$ cat config.mk
export PLATFORM = ihp-sg13g2
export DESIGN_NAME = lcd_frame_scheduler
export DESIGN_NICKNAME = d
export VERILOG_FILES = /design/src/rtl/lcd_pkg.sv /design/src/rtl/lcd_irq_status.sv /design/src/rtl/lcd_frame_scheduler.sv
export SDC_FILE = /design/constraint.sdc
export NUM_CORES = 1
export LEC_CHECK = 0
export BUFFER_PORTS_ARGS = -buffer_cell sg13g2_buf_2
export CAP_MARGIN = 20
export CORE_ASPECT_RATIO = 1.5
export CORE_MARGIN = 20
export CORE_UTILIZATION = 40
export DETAILED_ROUTE_END_ITERATION = 16
export PLACE_DENSITY_LB_ADDON = 0.08
export SLEW_MARGIN = 30
export SYNTH_ARGS = -nofsm -noshare
export SYNTH_HDL_FRONTEND = slang
export SYNTH_SLANG_ARGS = --single-unit
$ cat constraint.sdc
create_clock -name CLK_PXCLK -period 1.2 [get_ports CLK_PXCLK]
set_clock_uncertainty 0.05 [all_clocks]
set_input_delay 0.18 -clock CLK_PXCLK [delete_from_list [all_inputs] [get_ports CLK_PXCLK]]
set_output_delay 0.18 -clock CLK_PXCLK [all_outputs]
set_load 0.03 [all_outputs]
$ cat src/rtl/lcd_pkg.sv
// Shared types and IRQ bit positions for the LCD frame scheduler slice.
// No logic; no flow control.
package lcd_pkg;

   typedef enum logic {
      IDLE    = 1'b0,
      PENDING = 1'b1
   } flip_state_t;

   localparam int IRQ_BITS  = 3;
   localparam int IRQ_FLIP  = 0;
   localparam int IRQ_FRAME = 1;
   localparam int IRQ_ROW   = 2;

endpackage

$ cat src/rtl/lcd_irq_status.sv
// Sticky N-bit interrupt status with per-bit ack and a registered masked IRQ line.
// Status updates one cycle after set/ack; IRQ follows status by one more cycle; no backpressure.
module lcd_irq_status #(
   parameter int N = 3
) (
   input  logic         CLK_PXCLK,
   input  logic         RESET,
   input  logic [N-1:0] set,
   input  logic [N-1:0] ack,
   input  logic [N-1:0] mask,
   output logic [N-1:0] status,
   output logic         irq
);

   always_ff @(posedge CLK_PXCLK) begin
      if (RESET) begin
         status <= '0;
         irq    <= 1'b0;
      end else begin
         // a set arriving with its ack wins, so no event is lost
         status <= (status & ~ack) | set;
         irq    <= |(status & mask);
      end
   end

endmodule

$ cat src/rtl/lcd_frame_scheduler.sv
// Owns the DMA frame-buffer base: double-buffer flips commit only at AFTER_FRAME; counts frames and raises IRQs.
// Flip/flag outputs are registered (1-cycle latency); no backpressure, a newer pending flip replaces the older one.
module lcd_frame_scheduler
   import lcd_pkg::*;
#(
   parameter int                   ADDR_BITS      = 29,
   parameter int                   Y_BITS         = 9,
   parameter int                   FRAME_CNT_BITS = 16,
   parameter logic [ADDR_BITS-1:0] DEFAULT_ADDR   = '0
) (
   input  logic                      CLK_PXCLK,
   input  logic                      RESET,
   input  logic                      BEFORE_FRAME,
   input  logic                      AFTER_FRAME,
   input  logic [Y_BITS-1:0]         ROW_INDEX,
   input  logic                      FLIP_REQ,
   input  logic [ADDR_BITS-1:0]      FLIP_ADDR,
   input  logic [Y_BITS-1:0]         ROW_MATCH,
   input  logic [2:0]                IRQ_MASK,
   input  logic [2:0]                IRQ_ACK,
   output logic [ADDR_BITS-1:0]      ACTIVE_ADDR,
   output logic                      FLIP_PENDING,
   output logic                      FLIP_DONE,
   output logic                      FLIP_DROPPED,
   output logic                      IN_FRAME,
   output logic [FRAME_CNT_BITS-1:0] FRAME_COUNT,
   output logic [2:0]                IRQ_STATUS,
   output logic                      IRQ
);

   flip_state_t          state_q, state_d;
   logic [ADDR_BITS-1:0] pend_addr;
   logic [Y_BITS-1:0]    row_prev;
   logic                 latch, commit, drop;
   logic                 row_hit;
   logic [IRQ_BITS-1:0]  irq_set;

   always_ff @(posedge CLK_PXCLK) begin
      if (RESET) state_q <= IDLE;
      else       state_q <= state_d;
   end

   always_comb begin
      state_d = state_q;
      latch   = 1'b0;
      commit  = 1'b0;
      drop    = 1'b0;
      case (state_q)
         IDLE: begin
            // a request on the boundary itself waits for the next boundary
            if (FLIP_REQ) begin
               latch   = 1'b1;
               state_d = PENDING;
            end
         end
         PENDING: begin
            if (AFTER_FRAME) begin
               commit = 1'b1;
               if (FLIP_REQ) latch   = 1'b1;
               else          state_d = IDLE;
            end else if (FLIP_REQ) begin
               latch = 1'b1;
               drop  = 1'b1;
            end
         end
         default: state_d = IDLE;
      endcase
   end

   always_ff @(posedge CLK_PXCLK) begin
      if (RESET) begin
         pend_addr    <= '0;
         ACTIVE_ADDR  <= DEFAULT_ADDR;
         FLIP_PENDING <= 1'b0;
         FLIP_DONE    <= 1'b0;
         FLIP_DROPPED <= 1'b0;
      end else begin
         if (commit) ACTIVE_ADDR <= pend_addr;
         if (latch)  pend_addr   <= FLIP_ADDR;
         FLIP_PENDING <= (state_d == PENDING);
         FLIP_DONE    <= commit;
         FLIP_DROPPED <= drop;
      end
   end

   always_ff @(posedge CLK_PXCLK) begin
      if (RESET) begin
         IN_FRAME    <= 1'b0;
         FRAME_COUNT <= '0;
         row_prev    <= '0;
      end else begin
         if (AFTER_FRAME)       IN_FRAME <= 1'b0;
         else if (BEFORE_FRAME) IN_FRAME <= 1'b1;
         if (AFTER_FRAME) FRAME_COUNT <= FRAME_COUNT + FRAME_CNT_BITS'(1);
         row_prev <= ROW_INDEX;
      end
   end

   // edge-qualified so the row IRQ fires once on entry to the row, not every cycle on it
   assign row_hit = (ROW_INDEX == ROW_MATCH) && (ROW_INDEX != row_prev);

   always_comb begin
      irq_set            = '0;
      irq_set[IRQ_FLIP]  = commit;
      irq_set[IRQ_FRAME] = AFTER_FRAME;
      irq_set[IRQ_ROW]   = row_hit;
   end

   lcd_irq_status #(.N(IRQ_BITS)) u_irq_status (
      .CLK_PXCLK (CLK_PXCLK),
      .RESET     (RESET),
      .set       (irq_set),
      .ack       (IRQ_ACK),
      .mask      (IRQ_MASK),
      .status    (IRQ_STATUS),
      .irq       (IRQ)
   );

endmodule
==> impl_metrics.py, run 1 <==
metrics = {
    "outcome": {
        "outcome": "finished with violations",
        "violations": "max-fanout violations",
    },
    "route": {
        "drt_wl_total_um": 14100,
        "drtPass1Iterations": 4,
        "final_antenna_net_count": 0,
        "wl_metal4_um": 44,
        "viasPerCell": 4.80,
        "dr_wl_metal3_um": 6280,
        "drc": 0,
        "drt-initial-drc-count": 104,
        "wl_per_cell_um": 21.4,
        "wl_metal2_um": 7740,
        "vias": 3153,
    },
    "global_routing": {
        "grt_usage": 0.0638,
        "grt_overflow": 0,
        "grt_max_degree": 17,
        "grt_pass1_vias": 3388,
        "top_usage_layer": "Metal2",
        "use_metal3": 0.101,
        "antenna_found_initial": 0,
        "grt_pass1_wl_um": 21600,
        "use_metal4": 0,
        "metal2_usage": 0.159,
    },
    "yosys": {
        "yosys.area.top_type_share": 0.612,
        "synth_area_leaders": "dfrbpq_1, nand2_1, a21oi_1",
        "yosysMostFrequentCell": "nand2_1",
        "synth_common_cells": "nand2_1, dfrbpq_1, a21oi_1, nand2b_1, buf_1",
        "yosys_most_used_dff": "dfrbpq_1",
        "synth_cell_types": 25,
        "syn_inst": 404,
        "ys_ff_latch": 91,
        "syn_area_per_cell_um2": 18.0,
        "yosysSeqAreaShare": 0.612,
        "synth_top_cell_by_area": "dfrbpq_1",
        "syn_area_mm2": 0.00729,
        "yosys_warnings": 1,
    },
    "clocking": {
        "htree_num_levels": 4,
        "post_cts.repair.setup_buffers": 0,
        "cts_sinks": 91,
        "cts.clk_slew.worst_paths_ns": 0.03,
        "ctsRootBufferMaster": "buf_8",
        "clk_latency_ns": 0.29,
        "numCtsBuffers": 17,
        "tritoncts": "built",
        "cts_buffer_depth": 2,
    },
    "sta": {
        "final.min_clock_period_ns": 1.10,
        "setup_viol": 0,
        "drv_fanout": 1,
        "rsz0062_at_grt": "false",
        "finalMaxSlewViolations": 0,
        "worst_slew_margin_rel": 0.917,
        "finalCritPeriodShare": 0.917,
        "tightest_slew_ns": 0.208,
        "fmax_mhz": 909,
        "hold_viol": 0,
        "setup_tns_ns": 0,
    },
    "cells_and_area": {
        "fin_nets": 712,
        "final_layout_size_suffix_gt1_frac": 0.215,
        "layout.cells.non_filler": 657,
        "antenna_cells": 0,
        "areaGrowthSynthToFinish_pct": 37.8,
        "post-route-util": 0.562,
    },
    "setup_path": {
        "required_ns": 1.33,
        "crit_type": "reg -> reg",
        "critPathMaxFanout": 7,
        "worst_setup_path_end_kind": "register",
        "startpoint_type": "register",
        "reg2reg_from": "FRAME_COUNT[1]",
        "cp_data_arrival_time_ns": 1.23,
        "cpPeakStageDelay_ns": 0.21,
        "cpMaxStageDelayCell": "dfrbpq_1",
        "path_cells": "nand4_1 > buf_2 > nor3_2 > and3_1 > mux2_1",
        "startpoint": "FRAME_COUNT[1]",
    },
    "place": {
        "portBuffers": 110,
        "numPlacedInstances": 623,
        "gp_congestion": 0.558,
        "hpwl_um": 11300,
    },
    "floorplanning": {
        "io_pins": 111,
        "tap-cell-count": 0,
        "core_mm2": 0.0179,
        "rows": 43,
        "fp.dieW_um": 150,
        "initial_utilization": 0.408,
        "die_area_mm2": 0.0308,
        "dieHeight_um": 205,
    },
    "hold_path": {
        "hold_class": "in -> reg",
        "hold_start": "FLIP_ADDR[23]",
    },
    "run": {
        "maxCapViolations": 0,
    },
    "power": {
        "powerDensity_mw_per_mm2": 753,
        "cellLeakagePower_nw": 541,
        "ir_worst_vdd_mv": 8.56,
    },
}
==> power by group <==
part           internal [W]  switching [W]  total (W)
registers           0.00422      0.0000303    0.00425
logic              0.000180       0.000214   0.000395
clock network       0.00201       0.000919    0.00293
total               0.00640        0.00116    0.00757
==> layout make-up <==
| type | count | area [µm²] |
|---|---|---|
| repair buffers | 167 | 1540 |
| clock inverters | 5 | 27.2 |
| clock buffers | 17 | 749 |
| tie cells | 91 | 660 |
| fillers | 1012 | 7820 |
| flip-flops and latches | 91 | 4460 |
| inverters | 6 | 32.7 |
| multi-input cells | 280 | 2570 |
==> what timing repair did <==
action	in CTS	in global routing
gates resized for setup	0	0
hold endpoints to repair	12	0
hold buffers	12	0
endpoints found under the setup margin	0	0
==> layer usage <==
layer   vias to the layer above  part of all wire
Metal3                       18              0.45
Metal4                        0            0.0031
Metal2                     1337              0.55
Metal1                     1798                 -
Metal5                        -                 0
==> state kept, by name (all words and copies together), names as in the netlist <==
register,flops
IN_FRAME,1
FLIP_DROPPED,1
u_irq_status.irq,1
pend_addr,29
u_irq_status.status,3
FLIP_PENDING,1
row_prev,9
FLIP_DONE,1
ACTIVE_ADDR,29
FRAME_COUNT,16
==> critical path: cells and delay by family (launching register included) <==
family,cells,cell delay (ns)
buf+inv,1,0.14
flops,1,0.21
mux,1,0.15
simple gates,3,0.43
==> stage by stage <==
| stage | cell area, µm² | power, W | hold slack (ns) | worst slack, ns |
|---|---|---|---|---|
| 6_report | 10000 | 0.00757 | 0.0133 | 0.0998 |
| 5_1_grt | 10000 | 0.00779 | 0.00274 | 0.0234 |
| 4_1_cts | 10000 | 0.00764 | 0.000394 | 0.0846 |
| 3_5_place_dp | 9070 | 0.00466 | 0.233 | 0.0730 |
| 3_3_place_gp | 9070 | 0.00465 | 0.225 | 0.0938 |
| 2_1_floorplan | 7940 | 0.00449 | 0.220 | 0.0634 |
==> path summary, 6_finish.rpt <==
path / end / slack [ns] / depth (start not counted)
max: FRAME_COUNT[12] / 0.1 / 5
min: pend_addr[23] / 0.01 / 3
max reg2reg: FRAME_COUNT[12] / 0.1 / 5
min reg2reg: ACTIVE_ADDR[20] / 0.24 / 2
==> cell families (layout without fill, tap and decap cells) <==
logic type,count (synthesis),count (layout),share of synthesized area
simple gates,182,182,0.204
flops,91,91,0.612
compound gates,64,64,0.0804
buf+inv,32,195,0.0339
xor+xnor,31,31,0.0618
mux,3,3,0.00747
other cells,1,91,0.000996
==> cells in the final DEF, fill, tap and decap left out, types with 12 or more instances in the layout <==
master,n
dfrbpq_1,91
dlygate4sd3_1,12
buf_16,16
nand2b_1,31
tiehi,91
buf_1,33
nor2_1,21
nand2_1,94
a21oi_1,62
buf_2,122
nor2b_1,12
xnor2_1,21
No activity file was read; power rests on OpenSTA's default activity.
==> run 2: changes to the inputs <==
CAP_MARGIN = not set   (was 20)
clock period = 1.1 ns   (was 1.2 ns; I/O delays follow)
==> run 2 against run 1 <==
Against the previous run:
- the flow still finishes with violations (max-fanout violations)
- critical endpoint is now u_irq_status.status[2]
- sequential power is 9.2% higher
- register-to-register slack worse by 0.02 ns
- total power is 11% higher
- largest power group unchanged
- via count is 3.2% higher
- sequential share of layout area is 2.5 points lower
- combinational power is 28% higher
- first-iteration DRC count is 1.9% higher
- final area is 6.3% higher
- setup slack worse by 0.056 ns
- critical path depth is 1 higher
- worst hold slack worse by 0.0056 ns
==> impl_metrics.py, run 2 (same netlist as run 1, synthesis figures left out) <==
metrics = {
    "outcome": {
        "outcome": "finished with violations",
        "violations": "max-fanout violations",
    },
    "sta": {
        "drv_fanout": 1,
        "worst_slew_margin_rel": 0.931,
        "setup_viol": 0,
        "finalCritPeriodShare": 0.960,
        "holdWs_ns": 0.00771,
        "fmax_mhz": 947,
        "rsz0062_at_grt": "false",
        "tightest_slew_ns": 0.173,
        "final.min_clock_period_ns": 1.06,
        "setup_slack_ns": 0.0435,
        "hold_viol": 0,
        "finalMaxSlewViolations": 0,
    },
    "floorplanning": {
        "fp.dieW_um": 150,
        "rows": 43,
        "die_area_mm2": 0.0308,
        "tap-cell-count": 0,
        "initial_utilization": 0.408,
        "dieHeight_um": 205,
        "core_mm2": 0.0179,
        "io_pins": 111,
    },
    "power": {
        "cellLeakagePower_nw": 519,
        "powerDensity_mw_per_mm2": 790,
        "power_w": 0.00844,
        "ir_worst_vdd_mv": 13.7,
    },
    "clocking": {
        "numCtsBuffers": 17,
        "cts_sinks": 91,
        "cts.clk_slew.worst_paths_ns": 0.03,
        "htree_num_levels": 4,
        "ctsRootBufferMaster": "buf_8",
        "cts_buffer_depth": 2,
        "clk_latency_ns": 0.29,
        "tritoncts": "built",
    },
    "setup_path": {
        "cpMaxStageDelayCell": "dlygate4sd3_1",
        "cp_data_arrival_time_ns": 1.19,
        "ff2ff_path_depth": 5,
        "ff2ff_setup_slack_ns": 0.08,
        "required_ns": 1.23,
        "crit_type": "in -> reg",
        "reg2reg_from": "FRAME_COUNT[7]",
        "critPathMaxFanout": 3,
        "startpoint_type": "input port",
        "timing.rr.end": "FRAME_COUNT[15]",
        "path_cells": "dlygate4sd3_1 > buf_2 > xor2_1 > nor4_1 > nand4_1 > a21o_1",
        "cpPeakStageDelay_ns": 0.36,
        "worst_setup_path_end_kind": "register",
    },
    "hold_path": {
        "hold_start": "FLIP_ADDR[15]",
        "holdPathEnd": "pend_addr[15]",
        "hold_depth": 3,
        "hold_class": "in -> reg",
    },
    "route": {
        "vias": 3253,
        "drtPass1Iterations": 4,
        "drt_wl_total_um": 14200,
        "drc": 0,
        "drt-initial-drc-count": 106,
        "final_antenna_net_count": 0,
        "wl_per_cell_um": 20.3,
        "viasPerCell": 4.65,
    },
    "global_routing": {
        "grt_overflow": 0,
        "grt_pass1_wl_um": 22500,
        "grt_usage": 0.0651,
        "grt_pass1_vias": 3528,
        "grt_max_degree": 17,
        "antenna_found_initial": 0,
    },
    "cells_and_area": {
        "fillers": 954,
        "antenna_cells": 0,
        "reg_top3": "ACTIVE_ADDR (29), pend_addr (29), FRAME_COUNT (16)",
        "fin_area_mm2": 0.0107,
        "final_layout_size_suffix_gt1_frac": 0.217,
        "fin_nets": 746,
        "final_cell_mix": "buf_2, nand2_1, tiehi, dfrbpq_1, a21oi_1",
        "areaGrowthSynthToFinish_pct": 46.5,
        "mostFrequentLayoutCell": "buf_2",
    },
    "place": {
        "gp_congestion": 0.559,
        "pre_cts_slack_ns": -0.00232,
        "hpwl_um": 11300,
        "portBuffers": 110,
        "placed_area_mm2": 0.00921,
    },
    "run": {
        "maxCapViolations": 0,
    },
}
-- run 2: power breakdown --
| group | internal, W | switching [W] | total (W) |
|---|---|---|---|
| Combinational | 0.000260 | 0.000245 | 0.000504 |
| Sequential | 0.00460 | 0.0000329 | 0.00464 |
| Clock | 0.00228 | 0.00101 | 0.00329 |
| Total | 0.00714 | 0.00129 | 0.00844 |
-- run 2: routing by layer --
metal | part of all wire | GRT usage | wire, µm
Metal4 | 0.0063 | 0 | 89
Metal3 | 0.43 | 0.100 | 6050
Metal5 | 0 | 0 | 0
Metal2 | 0.57 | 0.167 | 8080
-- run 2: worst max-delay path by stage --
stage | from | to | slack [ns] | depth (start not counted)
after floorplan | FRAME_COUNT[8] | FRAME_COUNT[12] | 0.006 | 4
after global placement | AFTER_FRAME | FRAME_COUNT[8] | 0.05 | 7
after detailed placement | AFTER_FRAME | ACTIVE_ADDR[15] | -0.002 | 6
after CTS | FRAME_COUNT[2] | FRAME_COUNT[8] | 0.04 | 6
after global routing | FRAME_COUNT[1] | FRAME_COUNT[11] | 0.002 | 6
final | ROW_INDEX[4] | u_irq_status.status[2] | 0.04 | 6
-- run 2: final cells by class --
cell class | count | area, µm² | area share
multi-input cells | 280 | 2570 | 0.241
repair buffers | 201 | 2090 | 0.196
clock inverters | 5 | 27.2 | 0.00255
clock buffers | 26 | 815 | 0.0763
inverters | 6 | 32.7 | 0.00306
flip-flops and latches | 91 | 4470 | 0.419
tie cells | 91 | 660 | 0.0619
-- run 2: critical path: cells and delay by family --
| family | cells | cell delay, ns |
|---|---|---|
| XOR/XNOR | 1 | 0.11 |
| buffers and inverters | 2 | 0.46 |
| AND/OR/NAND/NOR | 2 | 0.32 |
| AO/OA/AOI/OAI | 1 | 0.13 |
-- run 2: repair_timing --
item                                   CTS  global route
setup endpoints to repair                0             7
setup buffers                            0             0
resized for setup                        0             4
endpoints found under the hold margin   34             1
hold buffers                            37             1
-- run 2: through the flow --
step / util / TNS, ns / cells
6_report: 0.598 / 0 / 700
2_1_floorplan: - / 0 / 494
5_1_grt: 0.598 / 0 / 700
4_1_cts: 0.596 / 0 / 699
3_5_place_dp: 0.515 / -0.00232 / 631
3_3_place_gp: 0.515 / 0 / 631
==> run 3: changes to the inputs <==
MAX_ROUTING_LAYER = Metal4   (was not set)
==> run 3 against run 2 <==
Against the previous run:
- the run still ends with max-fanout violations unresolved
- fmax about the same
- largest cell class unchanged
- via count up 1.4%
- critical path depth unchanged
- global-route usage up 2.5 points
- first-iteration DRC count down 17%
- final cell count unchanged
- final area about the same
- sequential power about the same
- count of clock-buffer cells in the layout unchanged
- combinational power about the same
- critical path type unchanged
==> impl_metrics.py, run 3 (same netlist as run 1, synthesis figures left out) <==
metrics = {
    "outcome": {
        "outcome": "finished with violations",
        "violations": "max-fanout violations",
    },
    "sta": {
        "setup_slack_ns": 0.0432,
        "final.min_clock_period_ns": 1.06,
        "drv_fanout": 1,
        "setup_tns_ns": 0,
        "tightest_slew_ns": 0.169,
        "worst_slew_margin_rel": 0.932,
        "holdWs_ns": 0.00837,
        "setup_viol": 0,
        "finalMaxSlewViolations": 0,
        "rsz0062_at_grt": "false",
        "finalCritPeriodShare": 0.961,
        "hold_viol": 0,
        "fmax_mhz": 946,
    },
    "cells_and_area": {
        "reg_top3": "ACTIVE_ADDR (29), pend_addr (29), FRAME_COUNT (16)",
        "mostFrequentLayoutCell": "buf_2",
        "layout.cells.non_filler": 700,
        "final_cell_mix": "buf_2, nand2_1, tiehi, dfrbpq_1, a21oi_1",
        "fillers": 953,
        "fin_nets": 746,
        "antenna_cells": 0,
        "areaGrowthSynthToFinish_pct": 46.5,
        "final_layout_size_suffix_gt1_frac": 0.216,
    },
    "floorplanning": {
        "die_area_mm2": 0.0308,
        "initial_utilization": 0.408,
        "dieHeight_um": 205,
        "core_mm2": 0.0179,
        "rows": 43,
        "fp.dieW_um": 150,
        "io_pins": 111,
        "tap-cell-count": 0,
    },
    "route": {
        "drc": 0,
        "drtPass1Iterations": 4,
        "wl_per_cell_um": 20.3,
        "viasPerCell": 4.71,
        "drt_wl_total_um": 14200,
        "vias": 3297,
        "final_antenna_net_count": 0,
        "drt-initial-drc-count": 88,
    },
    "setup_path": {
        "ff2ff_path_depth": 5,
        "timing.rr.end": "FRAME_COUNT[15]",
        "endpoint": "u_irq_status.status[2]",
        "worst_setup_path_end_kind": "register",
        "ff2ff_setup_slack_ns": 0.07,
        "startpoint": "ROW_INDEX[4]",
        "cp.depth": 6,
        "crit_buf_inv": 2,
        "startpoint_type": "input port",
        "cpPeakStageDelay_ns": 0.36,
        "cp_data_arrival_time_ns": 1.19,
        "crit_type": "in -> reg",
        "critPathMaxFanout": 3,
        "critPathTopFamily": "buffers and inverters",
        "cpMaxStageDelayCell": "dlygate4sd3_1",
        "path_cells": "dlygate4sd3_1 > buf_2 > xor2_1 > nor4_1 > nand4_1 > a21o_1",
        "reg2reg_from": "FRAME_COUNT[7]",
        "required_ns": 1.23,
    },
    "power": {
        "ir_worst_vdd_mv": 13.8,
        "power_w": 0.00844,
        "cellLeakagePower_nw": 519,
        "powerDensity_mw_per_mm2": 791,
    },
    "hold_path": {
        "hold_class": "in -> reg",
    },
    "global_routing": {
        "grt_pass1_vias": 3549,
        "grt_overflow": 0,
        "grt_usage": 0.0900,
        "grt_pass1_wl_um": 22500,
        "antenna_found_initial": 0,
        "grt_max_degree": 17,
    },
    "place": {
        "numPlacedInstances": 631,
        "gp_congestion": 0.697,
        "pre_cts_slack_ns": -0.00232,
        "portBuffers": 110,
        "hpwl_um": 11300,
    },
    "clocking": {
        "post_cts.repair.setup_buffers": 0,
        "htree_num_levels": 4,
        "tritoncts": "built",
        "cts_sinks": 91,
        "cts_buffer_depth": 2,
        "ctsRootBufferMaster": "buf_8",
        "cts.clk_slew.worst_paths_ns": 0.03,
        "numCtsBuffers": 17,
        "clk_latency_ns": 0.29,
    },
    "run": {
        "maxCapViolations": 0,
    },
}
-- run 3: timing repair --
| action | 4_1_cts | 5_1_grt |
|---|---|---|
| hold endpoints to repair | 34 | 1 |
| hold buffers | 37 | 1 |
| setup endpoints to repair | 0 | 6 |
| resized for setup | 0 | 3 |
-- run 3: worst min-delay path, cell delays in order --
cell and delay, ns:
buf_2 0.06, nand2_1 0.04, a21oi_1 0.05
-- run 3: metal layers --
| layer | part of all wire | track usage | vias up | wire length (µm) |
|---|---|---|---|---|
| Metal1 | - | - | 1877 | - |
| Metal2 | 0.56 | 0.166 | 1396 | 8020 |
| Metal3 | 0.43 | 0.101 | 24 | 6120 |
| Metal4 | 0.0059 | 0 | 0 | 84 |
| Metal5 | 0 | - | - | 0 |
-- run 3: final cells by class --
cell class                 instances  area (µm²)  share of cell area
timing repair buffer             201        2090               0.196
clock inverter                     5        27.2             0.00255
multi-input combinational        280        2570               0.241
sequential                        91        4470               0.419
tie                               91         660              0.0619
clock buffer                      26         815              0.0763
inverter                           6        32.7             0.00306
-- run 3: where the power goes --
group | internal, W | switching, W | total (W)
combinational | 0.000260 | 0.000244 | 0.000504
clock | 0.00228 | 0.00102 | 0.00330
sequential | 0.00460 | 0.0000331 | 0.00464
-- run 3: per-stage QoR --
stage	instance area (µm²)	util
detailed placement	9210	0.515
CTS	10700	0.596
global placement	9210	0.515
floorplan	7950	-
finish	10700	0.597
global route	10700	0.597
-- run 3: worst min-delay path by stage --
stage	startpoint	end	slack, ns	cells past startpoint
4_1_cts	FLIP_ADDR[16]	pend_addr[16]	0.0005	3
5_1_grt	FLIP_ADDR[16]	pend_addr[16]	0.007	3
3_3_place_gp	pend_addr[10]	ACTIVE_ADDR[10]	0.23	2
2_1_floorplan	ROW_INDEX[0]	row_prev[0]	0.21	1
6_report	FLIP_ADDR[15]	pend_addr[15]	0.008	3
3_5_place_dp	pend_addr[27]	ACTIVE_ADDR[27]	0.23	2
